Note: the PDK is modified. The flow below ran on IHP SG13G2 with a modified .lib file, in which the cells' delays, pin capacitances and power were randomly rescaled. The results are therefore not those of the original IHP SG13G2. The other PDK files (.lef, .gds, wire RC) are unchanged.

==> config.mk <==
export PLATFORM = ihp-sg13g2
export DESIGN_NAME = spmv_fp_row_accum
export DESIGN_NICKNAME = d
export VERILOG_FILES = /design/src/rtl/spmv_fp_row_accum.sv
export SDC_FILE = /design/constraint.sdc
export NUM_CORES = 1
export LEC_CHECK = 0
export BUFFER_PORTS_ARGS = -buffer_cell sg13g2_buf_2
export CAP_MARGIN = 25
export CORE_MARGIN = 18
export CORE_UTILIZATION = 35
export DETAILED_ROUTE_END_ITERATION = 12
export LIB_FILES = /design/modified/sg13g2_stdcell_typ_1p20V_25C.lib
export PLACE_DENSITY = 0.56
export SYNTH_ARGS = -nofsm -noshare
export SYNTH_HDL_FRONTEND = slang
export SYNTH_SLANG_ARGS = --single-unit
==> constraint.sdc <==
create_clock -name i_clk -period 7.1 [get_ports i_clk]
set_input_delay 1.42 -clock i_clk [delete_from_list [all_inputs] [get_ports i_clk]]
set_output_delay 1.42 -clock i_clk [all_outputs]
set_load 0.01 [all_outputs]
==> src/rtl/spmv_fp_row_accum.sv <==
// Floating-point row accumulator for SpMV: folds a handshaked stream of products into a running
// sum (align / add / normalise+round), emitting one rounded sum with sticky flags per row.
module spmv_fp_row_accum #(
  parameter int EXP_W = 5,
  parameter int MAN_W = 10,
  parameter int CNT_W = 16
) (
  input  logic                 i_clk,
  input  logic                 i_rstn,
  input  logic                 i_valid,
  output logic                 o_ready,
  input  logic [EXP_W+MAN_W:0] i_data,
  input  logic                 i_last,
  output logic                 o_valid,
  input  logic                 i_ready,
  output logic [EXP_W+MAN_W:0] o_sum,
  output logic                 o_ovf,
  output logic                 o_nan,
  output logic [CNT_W-1:0]     o_count
);
  localparam int W     = 1 + EXP_W + MAN_W;
  localparam int SIG_W = MAN_W + 4;
  localparam int SUM_W = SIG_W + 1;
  localparam int E_W   = EXP_W + 2;
  localparam int LZ_W  = $clog2(SIG_W + 1);
  localparam logic [EXP_W-1:0] EXP_ONES = {EXP_W{1'b1}};
  localparam logic [W-1:0]     QNAN     = {1'b0, EXP_ONES, 1'b1, {(MAN_W-1){1'b0}}};

  typedef enum logic [2:0] {S_IDLE, S_ALIGN, S_ADD, S_NORM, S_OUT} state_t;

  function automatic logic [LZ_W-1:0] clz(input logic [SIG_W-1:0] v);
    logic [LZ_W-1:0] n;
    logic            hit;
    n   = {LZ_W{1'b0}};
    hit = 1'b0;
    for (int i = SIG_W - 1; i >= 0; i--) begin
      hit = hit | v[i];
      n   = n + {{(LZ_W-1){1'b0}}, ~hit};
    end
    return n;
  endfunction

  state_t               state_r, state_s;
  logic [W-1:0]         acc_r, in_r, spec_val_r;
  logic                 last_r, ovf_r, nan_r;
  logic [CNT_W-1:0]     cnt_r;
  logic [SIG_W-1:0]     big_r, sml_r;
  logic [EXP_W-1:0]     exp_r;
  logic                 sign_r, sub_r, spec_r, spec_nan_r;
  logic [SUM_W-1:0]     sum_r;
  logic                 o_ready_r, o_valid_r, o_ovf_r, o_nan_r;
  logic [W-1:0]         o_sum_r;
  logic [CNT_W-1:0]     o_count_r;

  logic [EXP_W-1:0]     a_exp_s, b_exp_s, bexp_s, sexp_s, diff_s;
  logic [SIG_W-1:0]     a_sig_s, b_sig_s, big_s, sml_s, aligned_s;
  logic                 a_nan_s, b_nan_s, a_inf_s, b_inf_s, swap_s, bsign_s, sticky_s;
  logic                 spec_s, spec_nan_s;
  logic [W-1:0]         spec_val_s;
  logic [SUM_W-1:0]     sum_s;
  logic [LZ_W-1:0]      lz_s;
  logic [SIG_W-1:0]     m_s;
  logic [E_W-1:0]       e_s, e_rnd_s;
  logic                 inc_s;
  logic [MAN_W+1:0]     rnd_s;
  logic [MAN_W-1:0]     man_s;
  logic [W-1:0]         res_s;
  logic                 res_ovf_s, res_nan_s;

  // Operand classification, magnitude ordering and right-alignment of the smaller significand
  always_comb begin
    a_exp_s = acc_r[W-2:MAN_W];
    b_exp_s = in_r[W-2:MAN_W];
    a_sig_s = (a_exp_s == {EXP_W{1'b0}}) ? {SIG_W{1'b0}} : {1'b1, acc_r[MAN_W-1:0], 3'b000};
    b_sig_s = (b_exp_s == {EXP_W{1'b0}}) ? {SIG_W{1'b0}} : {1'b1, in_r[MAN_W-1:0], 3'b000};
    a_nan_s = (a_exp_s == EXP_ONES) && (acc_r[MAN_W-1:0] != {MAN_W{1'b0}});
    b_nan_s = (b_exp_s == EXP_ONES) && (in_r[MAN_W-1:0] != {MAN_W{1'b0}});
    a_inf_s = (a_exp_s == EXP_ONES) && (acc_r[MAN_W-1:0] == {MAN_W{1'b0}});
    b_inf_s = (b_exp_s == EXP_ONES) && (in_r[MAN_W-1:0] == {MAN_W{1'b0}});
    swap_s  = in_r[W-2:0] > acc_r[W-2:0];
    if (swap_s) begin
      big_s = b_sig_s; sml_s = a_sig_s; bexp_s = b_exp_s; sexp_s = a_exp_s; bsign_s = in_r[W-1];
    end else begin
      big_s = a_sig_s; sml_s = b_sig_s; bexp_s = a_exp_s; sexp_s = b_exp_s; bsign_s = acc_r[W-1];
    end
    diff_s   = bexp_s - sexp_s;
    sticky_s = 1'b0;
    for (int i = 0; i < SIG_W; i++) begin
      sticky_s = sticky_s | (sml_s[i] & (i < int'(diff_s)));
    end
    if (int'(diff_s) >= MAN_W + 3) begin
      aligned_s = {{(SIG_W-1){1'b0}}, |sml_s};
    end else begin
      aligned_s = (sml_s >> diff_s) | {{(SIG_W-1){1'b0}}, sticky_s};
    end
    spec_s     = 1'b1;
    spec_nan_s = 1'b0;
    spec_val_s = QNAN;
    if (a_nan_s || b_nan_s || (a_inf_s && b_inf_s && (acc_r[W-1] != in_r[W-1]))) begin
      spec_nan_s = 1'b1;
    end else if (a_inf_s) begin
      spec_val_s = acc_r;
    end else if (b_inf_s) begin
      spec_val_s = in_r;
    end else begin
      spec_s = 1'b0;
    end
  end

  // Magnitude add or subtract (larger minus smaller, so never negative)
  always_comb begin
    if (sub_r) begin
      sum_s = {1'b0, big_r} - {1'b0, sml_r};
    end else begin
      sum_s = {1'b0, big_r} + {1'b0, sml_r};
    end
  end

  // Renormalise, round to nearest even, then resolve specials / overflow / flush-to-zero
  always_comb begin
    lz_s = clz(sum_r[SIG_W-1:0]);
    if (sum_r[SUM_W-1]) begin
      m_s = {sum_r[SUM_W-1:2], sum_r[1] | sum_r[0]};
      e_s = E_W'(exp_r) + E_W'(1);
    end else begin
      m_s = sum_r[SIG_W-1:0] << lz_s;
      e_s = E_W'(exp_r) - E_W'(lz_s);
    end
    inc_s = m_s[2] & (m_s[1] | m_s[0] | m_s[3]);
    rnd_s = {1'b0, m_s[SIG_W-1:3]} + {{(MAN_W+1){1'b0}}, inc_s};
    if (rnd_s[MAN_W+1]) begin
      e_rnd_s = e_s + E_W'(1);
      man_s   = rnd_s[MAN_W:1];
    end else begin
      e_rnd_s = e_s;
      man_s   = rnd_s[MAN_W-1:0];
    end
    res_s     = {W{1'b0}};
    res_ovf_s = 1'b0;
    res_nan_s = 1'b0;
    if (spec_r) begin
      res_s     = spec_val_r;
      res_nan_s = spec_nan_r;
    end else if (sum_r == {SUM_W{1'b0}}) begin
      res_s = {W{1'b0}};
    end else if (e_rnd_s[E_W-1] || (e_rnd_s == {E_W{1'b0}})) begin
      res_s = {W{1'b0}};
    end else if (e_rnd_s >= {2'b00, EXP_ONES}) begin
      res_s     = {sign_r, EXP_ONES, {MAN_W{1'b0}}};
      res_ovf_s = 1'b1;
    end else begin
      res_s = {sign_r, e_rnd_s[EXP_W-1:0], man_s};
    end
  end

  // Next-state logic
  always_comb begin
    state_s = state_r;
    case (state_r)
      S_IDLE:  if (i_valid) state_s = S_ALIGN; else state_s = S_IDLE;
      S_ALIGN: state_s = S_ADD;
      S_ADD:   state_s = S_NORM;
      S_NORM:  if (last_r) state_s = S_OUT; else state_s = S_IDLE;
      S_OUT:   if (i_ready) state_s = S_IDLE; else state_s = S_OUT;
      default: state_s = S_IDLE;
    endcase
  end

  // State register; ready is registered from the next state so it is high exactly in S_IDLE
  always_ff @(posedge i_clk or negedge i_rstn) begin
    if (!i_rstn) begin
      state_r   <= S_IDLE;
      o_ready_r <= 1'b1;
    end else begin
      state_r   <= state_s;
      o_ready_r <= (state_s == S_IDLE);
    end
  end

  // Datapath pipeline registers, accumulator, row flags and output holding registers
  always_ff @(posedge i_clk or negedge i_rstn) begin
    if (!i_rstn) begin
      acc_r <= {W{1'b0}}; in_r <= {W{1'b0}}; last_r <= 1'b0; cnt_r <= {CNT_W{1'b0}};
      ovf_r <= 1'b0; nan_r <= 1'b0; big_r <= {SIG_W{1'b0}}; sml_r <= {SIG_W{1'b0}};
      exp_r <= {EXP_W{1'b0}}; sign_r <= 1'b0; sub_r <= 1'b0; spec_r <= 1'b0;
      spec_nan_r <= 1'b0; spec_val_r <= {W{1'b0}}; sum_r <= {SUM_W{1'b0}};
      o_valid_r <= 1'b0; o_sum_r <= {W{1'b0}}; o_ovf_r <= 1'b0; o_nan_r <= 1'b0;
      o_count_r <= {CNT_W{1'b0}};
    end else begin
      case (state_r)
        S_IDLE: begin
          if (i_valid) begin
            in_r   <= i_data;
            last_r <= i_last;
            cnt_r  <= cnt_r + CNT_W'(1);
          end
        end
        S_ALIGN: begin
          big_r      <= big_s;
          sml_r      <= aligned_s;
          exp_r      <= bexp_s;
          sign_r     <= bsign_s;
          sub_r      <= acc_r[W-1] ^ in_r[W-1];
          spec_r     <= spec_s;
          spec_nan_r <= spec_nan_s;
          spec_val_r <= spec_val_s;
        end
        S_ADD: sum_r <= sum_s;
        S_NORM: begin
          acc_r <= res_s;
          ovf_r <= ovf_r | res_ovf_s;
          nan_r <= nan_r | res_nan_s;
          if (last_r) begin
            o_valid_r <= 1'b1;
            o_sum_r   <= res_s;
            o_ovf_r   <= ovf_r | res_ovf_s;
            o_nan_r   <= nan_r | res_nan_s;
            o_count_r <= cnt_r;
          end
        end
        S_OUT: begin
          if (i_ready) begin
            o_valid_r <= 1'b0;
            acc_r     <= {W{1'b0}};
            cnt_r     <= {CNT_W{1'b0}};
            ovf_r     <= 1'b0;
            nan_r     <= 1'b0;
          end
        end
        default: ;
      endcase
    end
  end

  assign o_ready = o_ready_r;
  assign o_valid = o_valid_r;
  assign o_sum   = o_sum_r;
  assign o_ovf   = o_ovf_r;
  assign o_nan   = o_nan_r;
  assign o_count = o_count_r;
endmodule
==> ihp-sg13g2_excerpts/config.mk <==
# Some lines of ihp-sg13g2/config.mk
# The design's config.mk overrides what is set with ?=.
export DONT_USE_CELLS += \
sg13g2_lgcp_1 \
sg13g2_sighold \
sg13g2_slgcp_1 \
sg13g2_dfrbp_2
export CORE_MARGIN ?= 17.5
export PLACE_DENSITY ?= 0.65
export MIN_ROUTING_LAYER    ?= Metal2
export MAX_ROUTING_LAYER    ?= Metal5
==> ihp-sg13g2_excerpts/tech.lef <==
# Some lines of ihp-sg13g2/lef/sg13g2_tech.lef
LAYER Metal2
  TYPE ROUTING ;
  DIRECTION VERTICAL ;
  PITCH 0.48 ;
  WIDTH 0.20 ;
END Metal2
LAYER Metal3
  TYPE ROUTING ;
  DIRECTION HORIZONTAL ;
  PITCH 0.42 ;
  WIDTH 0.20 ;
END Metal3
LAYER Metal4
  TYPE ROUTING ;
  DIRECTION VERTICAL ;
  PITCH 0.48 ;
  WIDTH 0.20 ;
END Metal4
LAYER Metal5
  TYPE ROUTING ;
  DIRECTION HORIZONTAL ;
  PITCH 0.42 ;
  WIDTH 0.20 ;
END Metal5
# Some lines of ihp-sg13g2/lef/sg13g2_stdcell.lef
SITE CoreSite
  CLASS CORE ;
  SIZE 0.48 BY 3.78 ;
END CoreSite
==> ihp-sg13g2_excerpts/setRC.tcl <==
# Some lines of ihp-sg13g2/setRC.tcl
# Resistance in kohm and capacitance in pF, per um of wire. Final timing uses extracted values instead.
set_layer_rc -layer Metal2 -resistance 2.53519E-03 -capacitance 1.69121E-04
set_layer_rc -layer Metal3 -resistance 1.54329E-03 -capacitance 1.82832E-04
set_layer_rc -layer Metal4 -resistance 6.31424E-04 -capacitance 1.66454E-04
set_layer_rc -layer Metal5 -resistance 6.84051E-04 -capacitance 8.57431E-05
set_wire_rc -signal -resistance 2.07259E-03 -capacitance 1.73072E-04
set_wire_rc -clock -resistance 2.48603E-03 -capacitance 1.44812E-04
==> ihp-sg13g2_excerpts/modified/cells.lib <==
/* modified .lib: these are not the original PDK's values */
/* An excerpt, not the whole library; the values are the modified ones that the flow read. Cells:
   for some kinds of gate, the type with the most instances after synthesis (run 1). Some cells of
   the worst setup path after layout (run 1) are included. Some of that path's arcs have their delay
   table, with only the index points near the path's slews and loads. Of an arc's conditions, only
   those that set its delay on the path are kept. Further tables are examples, with their first few
   index points only. Other cells, attributes and tables are omitted. */
/* /design/modified/sg13g2_stdcell_typ_1p20V_25C.lib (modified) */
library (sg13g2_stdcell_typ_1p20V_25C) {
  delay_model : table_lookup;
  capacitive_load_unit (1,pf);
  leakage_power_unit : "1pW";
  time_unit : "1ns";
  voltage_unit : "1V";
  input_threshold_pct_fall : 50;
  input_threshold_pct_rise : 50;
  nom_voltage : 1.2;
  output_threshold_pct_fall : 50;
  output_threshold_pct_rise : 50;
  slew_lower_threshold_pct_fall : 20;
  slew_lower_threshold_pct_rise : 20;
  slew_upper_threshold_pct_fall : 80;
  slew_upper_threshold_pct_rise : 80;
  power_lut_template (POWER_7x7ds1) {
    variable_1 : input_transition_time;
    variable_2 : total_output_net_capacitance;
  }
  lu_table_template (TIMING_DELAY_7x7ds1) {
    variable_1 : input_net_transition;
    variable_2 : total_output_net_capacitance;
  }
  power_lut_template (passive_POWER_7x1ds1) {
    variable_1 : input_transition_time;
  }
  cell (sg13g2_a21oi_1) {
    area : 9.072;
    cell_leakage_power : 192.321;
    pin (Y) {
      direction : "output";
      function : "!((A1*A2)+B1)";
      timing () {
        related_pin : "B1";
        timing_sense : negative_unate;
        timing_type : combinational;
        when : "(A1 * !A2)";
        cell_rise (TIMING_DELAY_7x7ds1) {
          index_1 ("0.0966, 0.174");
          index_2 ("0.001, 0.0234");
          values ( \
            "0.091487, 0.272792", \
            "0.11272, 0.315805" \
          );
        }
      }
    }
    pin (A1) {
      direction : "input";
      capacitance : 0.00322489;
    }
    pin (A2) {
      direction : "input";
      capacitance : 0.00326295;
    }
    pin (B1) {
      direction : "input";
      capacitance : 0.00307977;
    }
  }
  cell (sg13g2_and2_1) {
    area : 9.072;
    cell_leakage_power : 280.724;
    pin (X) {
      direction : "output";
      function : "(A*B)";
      timing () {
        related_pin : "A";
        timing_sense : positive_unate;
        timing_type : combinational;
        cell_rise (TIMING_DELAY_7x7ds1) {
          index_1 ("0.0186, 0.0966");
          index_2 ("0.001, 0.0234, 0.039");
          values ( \
            "0.053038, 0.108066, 0.143028", \
            "0.0787898, 0.134596, 0.169498" \
          );
        }
      }
    }
    pin (A) {
      direction : "input";
      capacitance : 0.00300022;
    }
    pin (B) {
      direction : "input";
      capacitance : 0.00299262;
    }
  }
  cell (sg13g2_buf_1) {
    area : 7.2576;
    cell_leakage_power : 229.459;
    pin (X) {
      direction : "output";
      function : "A";
      timing () {
        related_pin : "A";
        timing_sense : positive_unate;
        timing_type : combinational;
        cell_fall (TIMING_DELAY_7x7ds1) {
          index_1 ("0.174, 0.3294, 0.6408");
          index_2 ("0.0234, 0.039");
          values ( \
            "0.168368, 0.204478", \
            "0.200427, 0.236439", \
            "0.24439, 0.280438" \
          );
        }
      }
    }
    pin (A) {
      direction : "input";
      capacitance : 0.00230866;
    }
  }
  cell (sg13g2_dfrbpq_1) {
    area : 48.9888;
    cell_leakage_power : 918.929;
    pin (Q) {
      direction : "output";
      function : "IQ";
      timing () {
        related_pin : "CLK";
        timing_sense : non_unate;
        timing_type : rising_edge;
        cell_rise (TIMING_DELAY_7x7ds1) {
          index_1 ("0.0186, 0.0966");
          index_2 ("0.0234, 0.039, 0.0648");
          values ( \
            "0.288023, 0.344334, 0.437765", \
            "0.337613, 0.394074, 0.48704" \
          );
        }
      }
    }
    pin (CLK) {
      direction : "input";
      capacitance : 0.00268659;
      internal_power () {
        rise_power (passive_POWER_7x1ds1) {
          index_1 ("0.0186, 0.0966, 0.174");
          values ( \
            "0.00927931, 0.00895482, 0.008977" \
          );
        }
      }
    }
    pin (D) {
      direction : "input";
      capacitance : 0.00137703;
    }
    pin (RESET_B) {
      direction : "input";
      capacitance : 0.00493406;
    }
    ff (IQ,IQN) {
      clear : "RESET_B'";
      clocked_on : "CLK";
      next_state : "D";
    }
  }
  cell (sg13g2_inv_1) {
    area : 5.4432;
    cell_leakage_power : 146.167;
    pin (Y) {
      direction : "output";
      function : "!(A)";
      timing () {
        related_pin : "A";
        timing_sense : negative_unate;
        timing_type : combinational;
        cell_fall (TIMING_DELAY_7x7ds1) {
          index_1 ("0.0966, 0.174");
          index_2 ("0.001, 0.0234, 0.039");
          values ( \
            "0.0369063, 0.109601, 0.144598", \
            "0.0468783, 0.141262, 0.18244" \
          );
        }
      }
    }
    pin (A) {
      direction : "input";
      capacitance : 0.00364166;
    }
  }
  cell (sg13g2_mux2_1) {
    area : 18.144;
    cell_leakage_power : 534.556;
    pin (X) {
      direction : "output";
      function : "(!S*A0)+(S*A1)";
      internal_power () {
        related_pin : "S";
        rise_power (POWER_7x7ds1) {
          index_1 ("0.0186, 0.0966, 0.174");
          index_2 ("0.001, 0.0234");
          values ( \
            "0.00744295, 0.00775504", \
            "0.00736805, 0.00766432", \
            "0.00734247, 0.00758068" \
          );
        }
      }
    }
    pin (A0) {
      direction : "input";
      capacitance : 0.00291958;
    }
    pin (A1) {
      direction : "input";
      capacitance : 0.00302884;
    }
    pin (S) {
      direction : "input";
      capacitance : 0.00530283;
    }
  }
  cell (sg13g2_mux2_2) {
    area : 19.9584;
    pin (X) {
      direction : "output";
      function : "(!S*A0)+(S*A1)";
      timing () {
        related_pin : "S";
        timing_sense : positive_unate;
        timing_type : combinational;
        when : "(!A0 * A1)";
        cell_rise (TIMING_DELAY_7x7ds1) {
          index_1 ("0.0966, 0.174");
          index_2 ("0.001, 0.0468");
          values ( \
            "0.17403, 0.281229", \
            "0.209273, 0.318472" \
          );
        }
      }
    }
    pin (A0) {
      direction : "input";
      capacitance : 0.00291068;
    }
    pin (A1) {
      direction : "input";
      capacitance : 0.00301903;
    }
    pin (S) {
      direction : "input";
      capacitance : 0.00529429;
    }
  }
  cell (sg13g2_nand2_1) {
    area : 7.2576;
    cell_leakage_power : 108.869;
    pin (Y) {
      direction : "output";
      function : "!(A*B)";
    }
    pin (A) {
      direction : "input";
      capacitance : 0.00282821;
    }
    pin (B) {
      direction : "input";
      capacitance : 0.00291856;
    }
  }
  cell (sg13g2_nand4_1) {
    area : 10.8864;
    pin (Y) {
      direction : "output";
      function : "!(A*B*C*D)";
      timing () {
        related_pin : "C";
        timing_sense : negative_unate;
        timing_type : combinational;
        cell_fall (TIMING_DELAY_7x7ds1) {
          index_1 ("0.0966, 0.174");
          index_2 ("0.001, 0.0234");
          values ( \
            "0.130002, 0.356006", \
            "0.152226, 0.388331" \
          );
        }
      }
    }
    pin (A) {
      direction : "input";
      capacitance : 0.00281361;
    }
    pin (B) {
      direction : "input";
      capacitance : 0.00295013;
    }
    pin (C) {
      direction : "input";
      capacitance : 0.00296849;
    }
    pin (D) {
      direction : "input";
      capacitance : 0.00293935;
    }
  }
  cell (sg13g2_nor2_1) {
    area : 7.2576;
    cell_leakage_power : 184.09;
    pin (Y) {
      direction : "output";
      function : "!(A+B)";
    }
    pin (A) {
      direction : "input";
      capacitance : 0.00288865;
    }
    pin (B) {
      direction : "input";
      capacitance : 0.00277311;
    }
  }
  cell (sg13g2_nor4_2) {
    area : 21.7728;
    pin (Y) {
      direction : "output";
      function : "!(A+B+C+D)";
      timing () {
        related_pin : "A";
        timing_sense : negative_unate;
        timing_type : combinational;
        cell_rise (TIMING_DELAY_7x7ds1) {
          index_1 ("0.0186, 0.0966");
          index_2 ("0.001, 0.0468");
          values ( \
            "0.0945234, 0.328197", \
            "0.116161, 0.350302" \
          );
        }
      }
    }
    pin (A) {
      direction : "input";
      capacitance : 0.00547094;
    }
    pin (B) {
      direction : "input";
      capacitance : 0.0054313;
    }
    pin (C) {
      direction : "input";
      capacitance : 0.00538846;
    }
    pin (D) {
      direction : "input";
      capacitance : 0.00525727;
    }
  }
  cell (sg13g2_o21ai_1) {
    area : 9.072;
    cell_leakage_power : 140.57;
    pin (Y) {
      direction : "output";
      function : "!((A1+A2)*B1)";
      timing () {
        related_pin : "A1";
        timing_sense : negative_unate;
        timing_type : combinational;
        cell_rise (TIMING_DELAY_7x7ds1) {
          index_1 ("0.0966, 0.174, 0.3294");
          index_2 ("0.001, 0.0234");
          values ( \
            "0.113464, 0.304678", \
            "0.135522, 0.33768", \
            "0.166814, 0.39808" \
          );
        }
      }
      internal_power () {
        related_pin : "B1";
        rise_power (POWER_7x7ds1) {
          index_1 ("0.0186, 0.0966, 0.174");
          index_2 ("0.001, 0.0234, 0.039");
          values ( \
            "0.00163983, 0.00213711, 0.00212973", \
            "0.00149133, 0.00190857, 0.0019463", \
            "0.0016349, 0.0017685, 0.00190053" \
          );
        }
      }
    }
    pin (A1) {
      direction : "input";
      capacitance : 0.00323669;
    }
    pin (A2) {
      direction : "input";
      capacitance : 0.00320698;
    }
    pin (B1) {
      direction : "input";
      capacitance : 0.00308124;
    }
  }
  cell (sg13g2_or2_1) {
    area : 9.072;
    cell_leakage_power : 255.067;
    pin (X) {
      direction : "output";
      function : "(A+B)";
    }
    pin (A) {
      direction : "input";
      capacitance : 0.00298719;
    }
    pin (B) {
      direction : "input";
      capacitance : 0.00277952;
    }
  }
  cell (sg13g2_or4_1) {
    area : 14.5152;
    pin (X) {
      direction : "output";
      function : "(A+B+C+D)";
      timing () {
        related_pin : "B";
        timing_sense : positive_unate;
        timing_type : combinational;
        cell_fall (TIMING_DELAY_7x7ds1) {
          index_1 ("0.174, 0.3294");
          index_2 ("0.001, 0.0234, 0.039");
          values ( \
            "0.193508, 0.268053, 0.303458", \
            "0.219629, 0.296677, 0.332633" \
          );
        }
      }
    }
    pin (A) {
      direction : "input";
      capacitance : 0.0031313;
    }
    pin (B) {
      direction : "input";
      capacitance : 0.00302155;
    }
    pin (C) {
      direction : "input";
      capacitance : 0.00298191;
    }
    pin (D) {
      direction : "input";
      capacitance : 0.00288257;
    }
  }
  cell (sg13g2_xnor2_1) {
    area : 14.5152;
    cell_leakage_power : 391.482;
    pin (Y) {
      direction : "output";
      function : "!(A^B)";
      timing () {
        related_pin : "A";
        timing_sense : non_unate;
        timing_type : combinational;
        cell_rise (TIMING_DELAY_7x7ds1) {
          index_1 ("0.0186, 0.0966");
          index_2 ("0.0234, 0.039, 0.0648");
          values ( \
            "0.216241, 0.320563, 0.49313", \
            "0.253556, 0.3583, 0.530975" \
          );
        }
      }
    }
    pin (A) {
      direction : "input";
      capacitance : 0.00640884;
    }
    pin (B) {
      direction : "input";
      capacitance : 0.00580067;
    }
  }
}
The following results are with the modified .lib, not the original.
# The excerpt's cells in the synthesized netlist (run 1)
# synth_cells_by_type
cell_type	n	total_area_um2
nand2_1	150	1088.6
dfrbpq_1	142	6956.4
o21ai_1	135	1224.7
nor2_1	102	740.3
buf_1	89	645.9
mux2_1	87	1578.5
a21oi_1	70	635.0
inv_1	59	321.1
xnor2_1	54	783.8
and2_1	42	381.0
nand4_1	22	239.5
or2_1	16	145.2
or4_1	7	101.6
nor4_2	5	108.9
mux2_2	2	39.9
types not in the excerpt (22)	344	4124.9
all cells	1326	19115.5

# Worst setup path after layout (run 1), arc by arc
# Loads are pin plus wire capacitance. Wire resistance can move a delay away from a plain table lookup.
# layout_path_start
path_kind	reg-to-reg
launch_clock_arrival_ns	0.3826
# layout_path_arcs
cell_type	arc	edges	wire_delay_in_ns	input_transition_ns	fanout	load_cap_pF	arc_delay_ns
dfrbpq_1	CLK to Q	rise to rise	0.0000	0.0264	6	0.0290	0.3129
inv_1	A to Y	rise to fall	0.0004	0.1600	4	0.0203	0.1229
a221oi_1	A1 to Y	fall to rise	0.0001	0.0972	4	0.0234	0.4320
o21ai_1	A1 to Y	rise to fall	0.0004	0.4415	6	0.0299	0.3744
or2_1	A to X	fall to fall	0.0002	0.2805	6	0.0304	0.2113
xnor2_1	A to Y	fall to rise	0.0003	0.0922	7	0.0471	0.4094
buf_1	A to X	rise to rise	0.0006	0.4922	7	0.0375	0.2739
buf_1	A to X	rise to rise	0.0002	0.1650	6	0.0370	0.2123
mux2_2	S to X	rise to rise	0.0004	0.1615	4	0.0195	0.2475
a221oi_1	B1 to Y	rise to fall	0.0002	0.0822	3	0.0132	0.1633
or4_1	B to X	fall to fall	0.0002	0.2026	2	0.0109	0.2313
nor4_2	A to Y	fall to rise	0.0001	0.0568	7	0.0394	0.3009
a21oi_2	A1 to Y	rise to fall	0.0005	0.3292	4	0.0166	0.2054
a21oi_1	B1 to Y	fall to rise	0.0003	0.1443	2	0.0093	0.1766
nand4_1	C to Y	rise to fall	0.0001	0.1483	3	0.0170	0.3110
buf_1	A to X	fall to fall	0.0003	0.2820	8	0.0376	0.2230
o21ai_1	A1 to Y	fall to rise	0.0008	0.1272	1	0.0028	0.1380
# layout_path_end
t_arrival_ns	4.7337
t_required_ns	7.2903
setup_slack_ns	2.5566

The following results are with the modified .lib, not the original.
==> results of run 1 <==
-- Yosys cell counts, types with 10 or more instances --
master           instances  area [um2]
sg13g2_a221oi_1         39         566
sg13g2_buf_2            13         118
sg13g2_and2_1           42         381
sg13g2_nand4_1          22         240
sg13g2_nor4_1           21         229
sg13g2_xnor2_1          54         784
sg13g2_inv_1            59         321
sg13g2_a21oi_1          70         635
sg13g2_dfrbpq_1        142        6960
sg13g2_mux2_1           87        1580
sg13g2_a22oi_1          27         293
sg13g2_nor2_1          102         740
sg13g2_or3_1            10         127
sg13g2_or2_1            16         145
sg13g2_a21o_1           17         216
sg13g2_nand3_1          50         454
sg13g2_buf_8            10         236
sg13g2_buf_4            13         189
sg13g2_xor2_1           22         319
sg13g2_nand2b_1         32         290
sg13g2_nand3b_1         11         140
sg13g2_nor2b_1          23         209
sg13g2_nor3_1           24         218
sg13g2_o21ai_1         135        1220
sg13g2_nand2_1         150        1090
sg13g2_buf_1            89         646
sg13g2_and3_1           11         140
-- cell families after synthesis --
family                    after synthesis  synth area share
DFF                                   142             0.364
xor gates and xnor gates               76            0.0577
AOI/OAI and AO/OA                     294             0.158
buffers and inverters                 184            0.0790
and+or+nand+nor                       537             0.249
muxes                                  93            0.0926
-- sequential cells by signal, indices dropped and copies added, names as in the netlist, 3 cells and up --
name and cells:
acc_r 16, big_r 11, cnt_r 16, exp_r 5, in_r 16, o_count 16, o_sum 16, sml_r 14
spec_val_r 3, state_r 3, sum_r 15
-- layout make-up --
type                            instances  area share
Inverter                               59      0.0155
Multi-Input combinational cell       1000       0.513
Sequential cell                       142       0.335
Timing Repair Buffer                  153      0.0584
Clock buffer                           63      0.0785
-- tightest hold or removal path: stages, from the launching register on --
cell and delay, ns:
sg13g2_dfrbpq_1 0.22, sg13g2_inv_1 0.03, sg13g2_a21oi_1 0.06
-- worst min-delay path by stage --
| stage | startpoint | endpoint | slack (ns) | depth (start not counted) |
|---|---|---|---|---|
| after CTS | spec_val_r[9] | spec_val_r[9] | 0.37 | 2 |
| after global placement | ovf_r | ovf_r | 0.36 | 2 |
| after global routing | spec_val_r[9] | spec_val_r[9] | 0.39 | 2 |
| after floorplan | ovf_r | ovf_r | 0.34 | 2 |
| final | o_valid | o_valid | 0.37 | 2 |
| after detailed placement | spec_val_r[9] | spec_val_r[9] | 0.36 | 2 |
-- routing by layer --
metal,up-vias,part of all wire
Metal5,-,0.00084
Metal3,289,0.46
Metal1,4893,-
Metal2,4554,0.50
Metal4,8,0.045
-- stage by stage --
step | utilization | hold slack [ns]
2_1_floorplan | - | 0.343
3_3_place_gp | 0.356 | 0.357
3_5_place_dp | 0.356 | 0.362
4_1_cts | 0.386 | 0.372
5_1_grt | 0.386 | 0.392
6_report | 0.386 | 0.370
==> parameters.txt, run 1 <==
Parameter                              Value

Detailed routing
  Routed len/inst ... 29.5 um
  Detailed Route WL ... 41.8 mm
  Via-to-Cell Ratio ... 6.88
  Metal3 layer wire length in the routed design ... 19.2 mm
  Drt initial violations ... a little under 700
  First-pass detailed-route iteration total ... 5
  DRC errors left ... 0
  DR WL Metal4 ... 1.90 mm
  Post-route Metal2 wirelength ... slightly above 20 mm
  Final ANT Viol Nets ... 0
  Total number of vias ... between 9,000 and 10,000

Critical path
  Critical path capture point type ... flop
  Reg2Reg Setup Slack ... 2.56 ns
  Endpoint of the worst setup timing path ... acc_r[7]
  Library cell contributing the largest single delay on the critical path ... sg13g2_a221oi_1
  Launch instance of the worst register-to-register path ... sum_r[4]
  Critical path class ... flop to flop
  Largest delay share family, worst path ... compound AO/OA/AOI/OAI gates
  Critical Path Max Stage Delay ... 0.43 ns
  Critical path depth in cells ... 16
  Data arrival time of the critical path ... 4.73 ns
  Crit. Startpoint ... sum_r[4]
  Buffers and inverters on the worst path ... 4
  Reg-to-Reg End ... acc_r[7]
  Required arrival time at the worst endpoint ... around 7.3 ns
  Cell chain of the critical path ... inv_1, a221oi_1, o21ai_1, or2_1, xnor2_1, buf_1, buf_1, mux2_2, a221oi_1, or4_1, nor4_2, a21oi_2, a21oi_1, nand4_1, buf_1, o21ai_1
  Kind of start point of the critical path ... flop
  Depth of the most critical reg-to-reg path ... 16
  Highest fanout seen on the critical path ... 8
  Worst path most repeated cell ... sg13g2_buf_1

Clock tree
  Number of buffers on the longest clock path ... 3
  Number of H-tree levels ... 5
  Number of buffers inserted by post-CTS setup repair ... 0
  Number of buffers added by the clock tree synthesis step ... 49
  Number of resized instances in the post-cts repair step ... 0
  Hold-fix buffers at CTS ... 0
  Clock tree from TritonCTS ... built
  Clock Pin Slew Worst Setup and Hold Paths ... 0.03 ns
  CTS root buffer ... sg13g2_buf_8
  Clock network latency to the later pin of the worst-skew pair ... 0.39 ns
  Clock tree sinks ... 142

Floorplanning
  Number of tap cells inserted ... 0
  Standard-cell row count ... about 60
  Initial core utilization ... 0.355
  Die width ... 270 um
  Core box area ... 53,800 um2
  Die boundary height ... 270 um
  I/O pin cnt ... 57
  Area of the die ... slightly above 70,000 um2

Outcome
  Run status ... finished with violations
  Violated checks ... max-fanout violations

GRT
  Vias in the first global route ... 9,792
  Metal3 Resource Use GR ... 0.125
  Maximum number of pins on one net before global-route repair ... 17
  Wire length of the first global-routing pass ... 65.3 mm
  Top Usage Layer GRT ... Metal2
  Metal4 track demand over resource in global routing ... 0.000651
  Total congestion overflow ... 0
  Antenna violations before repair ... 0
  Global router's overall resource usage ... 0.0750
  GR Layer Usage Metal2 ... 0.180

Timing
  Final Hold Viols ... 0
  Max Freq ... roughly 0.22 GHz
  Post-route setup slack ... 2.56 ns
  Worst rel slew slack ... 0.740
  Actual transition at the worst max-transition pin ... 0.653 ns
  Ratio of final minimum period to clock period ... 0.640
  Fin Clk Skew ... 0.0182 ns
  Max-slew violation count ... 0
  Setup-violating endpoint count in the final report ... 0
  Unrepaired setup endpoints after global routing ... no
  Clock period minus final worst setup slack ... 4.54 ns
  Setup TNS ... 0 ns
  Pins over their fanout limit ... 1

Synthesis
  Nets in the synthesized netlist ... 1,347
  Number of cells produced by synthesis ... 1,326
  Post-synthesis sequential area ratio ... 0.364
  Yosys warning total ... 1
  Netlist Area Pre-Place ... 19,100 um2
  Number of distinct library cells after synthesis ... 37
  Mean post-synth cell area ... 14.4 um2
  Main synth FF type ... sg13g2_dfrbpq_1
  Total of flip-flops plus latches after synthesis ... 142

Finish
  Layout overhead on the synthesized area ... 8.66%
  Proportion of layout cells with a drive suffix above 1 ... 0.0974
  Final cell count without fillers ... 1,417
  Antenna Cells ... 0
  Flip-flop and latch area ... 6960 um2
  Commonest cells after routing, fill and taps aside ... sg13g2_nand2_1 (150), sg13g2_dfrbpq_1 (142), sg13g2_o21ai_1 (135)
  Final-layout fill cell count ... 3,462
  Area occupied by multi-input gates ... 10,700 um2
  Layout Cell Area excl Fill ... 20,800 um2
  Most common cell after layout, fill and taps aside ... sg13g2_nand2_1
  Number of nets in the final layout ... 1,426

Placement
  Last weighted congestion value of the routability-driven placer ... 0.501
  Instance count after placement with tap cells included ... 1,354
  Final HPWL DP ... between 30 and 40 mm
  Post-placement cell area ... 19,100 um2
  Worst Setup Slack post-DPL ... 2.70 ns
  IO buf count ... 56

Flow run
  Total of max-cap violations ... 0

Min path
  Path type of the worst min-delay path ... flop to flop
Power of run 1 is left out: the tool's default activity adds up to more than one toggle a clock period on the data nets, which glitch-free logic cannot reach.
==> run 2, diff against run 1 <==
--- a/config.mk
+++ b/config.mk
@@ -5,6 +5,7 @@
 export SDC_FILE = /design/constraint.sdc
 export NUM_CORES = 1
 export LEC_CHECK = 0
+export ABC_AREA = 1
 export BUFFER_PORTS_ARGS = -buffer_cell sg13g2_buf_2
 export CAP_MARGIN = 25
 export CORE_MARGIN = 18
==> constraint.sdc (replaced) <==
create_clock -name i_clk -period 4.8 [get_ports i_clk]
set_input_delay 0.96 -clock i_clk [delete_from_list [all_inputs] [get_ports i_clk]]
set_output_delay 0.96 -clock i_clk [all_outputs]
set_load 0.01 [all_outputs]
The following results are with the modified .lib, not the original.
==> run 2 against run 1 <==
Effect of this change:
- the flow still finishes with violations (max-fanout violations)
- worst hold slack got worse by 0.017 ns
- wire length decreased by 14%
- clock-buffer cell count is the same
- global-route usage shrank 0.11 points
- final cell count grew 5.2%
- clock skew decreased by 0.012 ns
- first-iteration DRC count shrank 49%
- die area decreased by 9.8%
- worst setup slack worse by 2.0 ns
- maximum frequency is 5.9% higher
- synthesized area shrank 11%
- sequential cell count stayed put
- largest cell class unchanged
==> parameters.txt, run 2 <==
Parameter                              Value

Outcome
  Run status ... finished with violations (unchanged)
  Violated checks ... max-fanout violations (unchanged)

Clock tree
  Number of buffers inserted by post-CTS setup repair ... 0 (unchanged)
  Clock tree from TritonCTS ... built (unchanged)
  Clock Pin Slew Worst Setup and Hold Paths ... 0.02 ns (was 0.03 ns)
  Number of buffers on the longest clock path ... 3 (unchanged)
  Number of H-tree levels ... 5 (unchanged)
  Clock tree sinks ... 142 (unchanged)
  Number of resized instances in the post-cts repair step ... 0 (unchanged)
  Hold-fix buffers at CTS ... 0 (unchanged)
  Number of buffers added by the clock tree synthesis step ... 49 (unchanged)
  CTS root buffer ... sg13g2_buf_8 (unchanged)
  Clock network latency to the later pin of the worst-skew pair ... 0.38 ns (was 0.39 ns)

Finish
  Final cell count without fillers ... 1,491 (was 1,417)
  Proportion of layout cells with a drive suffix above 1 ... 0.114 (was 0.0974)
  Number of nets in the final layout ... 1,500 (was 1,426)
  Antenna Cells ... 0 (unchanged)
  Utilization of the core after routing ... 0.405 (was 0.386)
  Layout overhead on the synthesized area ... 13.1% (was 8.66%)
  Most common cell after layout, fill and taps aside ... sg13g2_nor2_1 (was sg13g2_nand2_1)
  Commonest cells after routing, fill and taps aside ... sg13g2_nor2_1 (400), sg13g2_inv_1 (233), sg13g2_dfrbpq_1 (142) (was sg13g2_nand2_1 (150), sg13g2_dfrbpq_1 (142), sg13g2_o21ai_1 (135))

Timing
  Clock period minus final worst setup slack ... 4.29 ns (was 4.54 ns)
  Final Hold Viols ... 0 (unchanged)
  Pins over their fanout limit ... 1 (unchanged)
  Max Freq ... 0.233 GHz (was 0.220 GHz)
  Setup TNS ... 0 ns (unchanged)
  Unrepaired setup endpoints after global routing ... no (unchanged)
  Ratio of final minimum period to clock period ... 0.894 (was 0.640)
  Actual transition at the worst max-transition pin ... 0.441 ns (was 0.653 ns)
  Fin Clk Skew ... 0.00571 ns (was 0.0182 ns)
  Worst rel slew slack ... 0.824 (was 0.740)
  Max-slew violation count ... 0 (unchanged)
  Setup-violating endpoint count in the final report ... 0 (unchanged)

Synthesis
  Netlist Area Pre-Place ... 17,000 um2 (was 19,100 um2)
  Nets in the synthesized netlist ... 1,368 (was 1,347)
  Main synth FF type ... sg13g2_dfrbpq_1 (unchanged)
  Mean post-synth cell area ... 12.6 um2 (was 14.4 um2)
  Share of Yosys cell area claimed by the top area cell type ... 0.410 (was 0.364)
  Number of cells produced by synthesis ... 1,347 (was 1,326)
  Number of distinct library cells after synthesis ... 30 (was 37)
  Cell types with the highest counts after synthesis ... sg13g2_nor2_1 (400), sg13g2_inv_1 (233), sg13g2_dfrbpq_1 (142) (was sg13g2_nand2_1 (150), sg13g2_dfrbpq_1 (142), sg13g2_o21ai_1 (135))
  Biggest area contributors in the synthesized netlist ... sg13g2_dfrbpq_1 (41%), sg13g2_nor2_1 (17%), sg13g2_inv_1 (7.5%) (was sg13g2_dfrbpq_1 (36%), sg13g2_mux2_1 (8.3%), sg13g2_o21ai_1 (6.4%))
  Total of flip-flops plus latches after synthesis ... 142 (unchanged)
  Yosys warning total ... 1 (unchanged)
  Post-synthesis sequential area ratio ... 0.410 (was 0.364)
  Top-count cell post-synth ... sg13g2_nor2_1 (was sg13g2_nand2_1)
  Cell accounting for the most synthesized area ... sg13g2_dfrbpq_1 (unchanged)

Detailed routing
  Detailed Route WL ... 36.0 mm (was 41.8 mm)
  Metal3 layer wire length in the routed design ... 16.8 mm (was 19.2 mm)
  DRC errors left ... 0 (unchanged)
  Post-route Metal2 wirelength ... 18.2 mm (was 20.7 mm)
  Drt initial violations ... 344 (was 681)
  Total number of vias ... 8,790 (was 9,744)
  Routed len/inst ... 24.1 um (was 29.5 um)
  First-pass detailed-route iteration total ... 4 (was 5)
  Final ANT Viol Nets ... 0 (unchanged)
  Via-to-Cell Ratio ... 5.90 (was 6.88)
  DR WL Metal4 ... 1.00 mm (was 1.90 mm)

Placement
  Last weighted congestion value of the routability-driven placer ... 0.479 (was 0.501)
  Final HPWL DP ... 29.1 mm (was 33.2 mm)
  Instance count after placement with tap cells included ... 1,428 (was 1,354)
  IO buf count ... 56 (unchanged)

Critical path
  Critical Path Max Stage Delay ... 0.30 ns (was 0.43 ns)
  Library cell contributing the largest single delay on the critical path ... sg13g2_nand3_1 (was sg13g2_a221oi_1)
  Highest fanout seen on the critical path ... 8 (unchanged)
  Critical path class ... flop to flop (unchanged)
  Critical path capture point type ... flop (unchanged)
  Data arrival time of the critical path ... 4.52 ns (was 4.73 ns)
  Required arrival time at the worst endpoint ... 5.04 ns (was 7.29 ns)
  Kind of start point of the critical path ... flop (unchanged)
  Worst path most repeated cell ... sg13g2_nor2_1 (was sg13g2_buf_1)

GRT
  Wire length of the first global-routing pass ... 57.2 mm (was 65.3 mm)
  Maximum number of pins on one net before global-route repair ... 17 (unchanged)
  Vias in the first global route ... 9,045 (was 9,792)
  Global router's overall resource usage ... 0.0739 (was 0.0750)
  Total congestion overflow ... 0 (unchanged)
  Antenna violations before repair ... 0 (unchanged)

Floorplanning
  Die boundary height ... 256 um (was 270 um)
  Area of the die ... 65,600 um2 (was 72,700 um2)
  Die width ... 256 um (was 270 um)
  Initial core utilization ... 0.358 (was 0.355)
  I/O pin cnt ... 57 (unchanged)
  Core box area ... 47,400 um2 (was 53,800 um2)
  Standard-cell row count ... 57 (was 61)
  Number of tap cells inserted ... 0 (unchanged)

Flow run
  Total of max-cap violations ... 0 (unchanged)

Min path
  Path type of the worst min-delay path ... flop to flop (unchanged)
## run 2: logic make-up (layout without fill, tap and decap cells)
logic type,count (synthesis),count (layout),share of synthesized area
DFF,142,142,0.410
and+or+nand+nor,654,654,0.320
muxes,5,5,0.00535
buffers and inverters,291,435,0.106
AOI/OAI and AO/OA,217,217,0.125
xor gates and xnor gates,38,38,0.0325
## run 2: cell type report
class | instances | area (um2)
Timing Repair Buffer | 134 | 1080
Fill cell | 3056 | 28200
Sequential cell | 142 | 6960
Multi-Input combinational cell | 914 | 8190
Inverter | 238 | 1310
Clock buffer | 63 | 1630
## run 2: through the flow
step / cell area (um2) / setup WS (ns) / hold WS [ns]
global placement: 17500 / 0.684 / 0.346
finish: 19200 / 0.511 / 0.353
CTS: 19200 / 0.598 / 0.357
floorplan: 17000 / 1.45 / 0.332
global route: 19200 / 0.0557 / 0.367
detailed placement: 17500 / 0.609 / 0.343
## run 2: final timing paths
kind / startpoint / to / cells after the start / slack (ns)
max: sum_r[13] / acc_r[7] / 40 / 0.51
min: o_sum[12] / o_sum[12] / 2 / 0.35
max reg2reg: sum_r[13] / acc_r[7] / 40 / 0.51
min reg2reg: o_sum[12] / o_sum[12] / 2 / 0.35
max in group asynchronous: i_rstn / o_ovf / 5 / 2.85
min in group asynchronous: i_rstn / in_r[9] / 1 / 0.83
## run 2: critical path: cells and delay by family (launching register included)
family                 cells  cell delay [ns]
AND/OR/NAND/NOR           33             3.16
buffers and inverters      7             0.68
flip-flops                 1             0.29
## run 2: layer usage
metal	GRT usage	share of wire	vias up
Metal5	0	0	-
Metal4	0.00204	0.028	0
Metal3	0.125	0.47	157
Metal2	0.173	0.51	3955
Metal1	-	-	4678
Power of run 2 is left out for the same reason.
==> run 3, diff against run 2 <==
--- a/config.mk
+++ b/config.mk
@@ -5,11 +5,11 @@
 export SDC_FILE = /design/constraint.sdc
 export NUM_CORES = 1
 export LEC_CHECK = 0
-export ABC_AREA = 1
 export BUFFER_PORTS_ARGS = -buffer_cell sg13g2_buf_2
 export CAP_MARGIN = 25
 export CORE_MARGIN = 18
 export CORE_UTILIZATION = 35
+export CTS_CLUSTER_DIAMETER = 120
 export DETAILED_ROUTE_END_ITERATION = 12
 export LIB_FILES = /design/modified/sg13g2_stdcell_typ_1p20V_25C.lib
 export PLACE_DENSITY = 0.56
The following results are with the modified .lib, not the original.
==> run 3 against run 2 <==
Effect of this change:
- the flow still finishes with violations (max-fanout violations)
- critical path depth shrank 24
- die area rose by 11%
- global-route usage increased by 0.13 points
- sequential share of layout area fell by 2.9 points
- non-clock buffer count increased by 29
- final area grew 8.7%
- critical endpoint is now acc_r[1]
==> parameters.txt, run 3 (synthesized netlist as in run 1, its figures left out) <==
Parameter                              Value

Critical path
  Critical path capture point type ... flop (unchanged)
  Crit. Startpoint ... sum_r[4] (was sum_r[13])
  Required arrival time at the worst endpoint ... 4.99 ns (was 5.04 ns)
  Data arrival time of the critical path ... 4.65 ns (was 4.52 ns)
  Reg2Reg Setup Slack ... 0.34 ns (was 0.51 ns)
  Highest fanout seen on the critical path ... 7 (was 8)
  Launch instance of the worst register-to-register path ... sum_r[4] (was sum_r[13])
  Critical path class ... flop to flop (unchanged)
  Kind of start point of the critical path ... flop (unchanged)

Detailed routing
  First-pass detailed-route iteration total ... 5 (was 4)
  Metal3 layer wire length in the routed design ... 19.2 mm (was 16.8 mm)
  Final ANT Viol Nets ... 0 (unchanged)
  DRC errors left ... 0 (unchanged)
  Via-to-Cell Ratio ... 6.86 (was 5.90)
  Routed len/inst ... 29.3 um (was 24.1 um)
  Detailed Route WL ... 41.8 mm (was 36.0 mm)
  Drt initial violations ... 548 (was 344)
  Total number of vias ... 9,784 (was 8,790)
  Post-route Metal2 wirelength ... 20.7 mm (was 18.2 mm)
  DR WL Metal4 ... 1.74 mm (was 1.00 mm)

Clock tree
  Clock Pin Slew Worst Setup and Hold Paths ... 0.03 ns (was 0.02 ns)
  Clock tree sinks ... 142 (unchanged)
  Clock tree from TritonCTS ... built (unchanged)
  Number of buffers inserted by post-CTS setup repair ... 0 (unchanged)
  Number of resized instances in the post-cts repair step ... 0 (unchanged)
  Clock network latency to the later pin of the worst-skew pair ... 0.39 ns (was 0.38 ns)
  CTS root buffer ... sg13g2_buf_8 (unchanged)
  Number of buffers on the longest clock path ... 3 (unchanged)
  Number of buffers added by the clock tree synthesis step ... 49 (unchanged)
  Number of H-tree levels ... 5 (unchanged)
  Hold-fix buffers at CTS ... 0 (unchanged)

Finish
  Final-layout fill cell count ... 3,429 (was 3,056)
  Number of nets in the final layout ... 1,436 (was 1,500)
  Antenna Cells ... 0 (unchanged)
  Utilization of the core after routing ... 0.388 (was 0.405)
  Proportion of layout cells with a drive suffix above 1 ... 0.0974 (was 0.114)
  Layout overhead on the synthesized area ... 9.04% (was 13.1%)
  Flip-flop and latch area ... 6960 um2 (unchanged)
  Most common cell after layout, fill and taps aside ... sg13g2_nand2_1 (was sg13g2_nor2_1)
  Commonest cells after routing, fill and taps aside ... sg13g2_nand2_1 (150), sg13g2_dfrbpq_1 (142), sg13g2_o21ai_1 (135) (was sg13g2_nor2_1 (400), sg13g2_inv_1 (233), sg13g2_dfrbpq_1 (142))
  Area occupied by multi-input gates ... 10,700 um2 (was 8190 um2)

GRT
  Antenna violations before repair ... 0 (unchanged)
  Total congestion overflow ... 0 (unchanged)
  Wire length of the first global-routing pass ... 65.1 mm (was 57.2 mm)
  Maximum number of pins on one net before global-route repair ... 17 (unchanged)
  Vias in the first global route ... 9,771 (was 9,045)
  Global router's overall resource usage ... 0.0751 (was 0.0739)

Placement
  IO buf count ... 56 (unchanged)
  Final HPWL DP ... 33.3 mm (was 29.1 mm)
  Last weighted congestion value of the routability-driven placer ... 0.497 (was 0.479)

Floorplanning
  I/O pin cnt ... 57 (unchanged)
  Die boundary height ... 270 um (was 256 um)
  Area of the die ... 72,700 um2 (was 65,600 um2)
  Number of tap cells inserted ... 0 (unchanged)
  Initial core utilization ... 0.355 (was 0.358)
  Die width ... 270 um (was 256 um)
  Standard-cell row count ... 61 (was 57)
  Core box area ... 53,800 um2 (was 47,400 um2)

Timing
  Setup TNS ... 0 ns (unchanged)
  Clock period minus final worst setup slack ... 4.46 ns (was 4.29 ns)
  Max-slew violation count ... 0 (unchanged)
  Ratio of final minimum period to clock period ... 0.929 (was 0.894)
  Pins over their fanout limit ... 1 (unchanged)
  Setup-violating endpoint count in the final report ... 0 (unchanged)
  Max Freq ... 0.224 GHz (was 0.233 GHz)
  Actual transition at the worst max-transition pin ... 0.646 ns (was 0.441 ns)
  Fin Clk Skew ... 0.0154 ns (was 0.00571 ns)
  Final Hold Viols ... 0 (unchanged)
  Unrepaired setup endpoints after global routing ... no (unchanged)
  Worst rel slew slack ... 0.742 (was 0.824)

Outcome
  Violated checks ... max-fanout violations (unchanged)
  Run status ... finished with violations (unchanged)

Min path
  Path type of the worst min-delay path ... flop to flop (unchanged)
  Hold Crit Start ... ovf_r (was o_sum[12])

Flow run
  Total of max-cap violations ... 0 (unchanged)
-- run 3: cell count changes in the layout (fill, tap and decap cells not counted), sizes merged, moves of 58 or more --
cell   before  now
inv       238   59
mux2        5   89
nand2      40  150
nor2      412  106
nor3       83   25
o21ai      43  135
-- run 3: worst max-delay path, cell delays in order, from the launching register on --
cell	delay, ns
sg13g2_dfrbpq_1	0.32
sg13g2_inv_1	0.13
sg13g2_a221oi_1	0.39
sg13g2_o21ai_1	0.36
sg13g2_or2_1	0.21
sg13g2_xnor2_1	0.20
sg13g2_buf_1	0.23
sg13g2_buf_1	0.20
sg13g2_mux4_1	0.24
sg13g2_a221oi_1	0.34
sg13g2_nand2_1	0.16
sg13g2_nor4_2	0.25
sg13g2_a21oi_2	0.20
sg13g2_a21oi_1	0.18
sg13g2_nand4_1	0.51
sg13g2_buf_1	0.21
sg13g2_o21ai_1	0.13
-- run 3: worst paths after layout --
check / end / depth (start not counted)
max in group asynchronous: sml_r[8] / 5
min: ovf_r / 2
min reg2reg: ovf_r / 2
max: acc_r[1] / 16
min in group asynchronous: o_count[10] / 1
max reg2reg: acc_r[1] / 16
-- run 3: stage by stage --
step / setup WS, ns / area (um2) / std cells / hold slack, ns
finish: 0.339 / 20800 / 1427 / 0.368
CTS: 0.455 / 20800 / 1427 / 0.373
global placement: 0.595 / 19200 / 1364 / 0.359
floorplan: 1.56 / 19100 / 1326 / 0.343
global route: 0.0169 / 20800 / 1427 / 0.398
detailed placement: 0.499 / 19200 / 1364 / 0.363
-- run 3: area by class of cell --
type                    instances  share of cell area
flip-flops and latches        142               0.334
multi-input cells            1000               0.511
inverters                      59              0.0154
repair buffers                163              0.0617
clock buffers                  63              0.0782
-- run 3: per-layer routing --
layer   GRT usage  part of all wire  vias up
Metal1          -                 -     4904
Metal2      0.178              0.50     4600
Metal3      0.126              0.46      276
Metal4    0.00166             0.042        4
Metal5          0           0.00048        -
Power of run 3 is left out for the same reason.
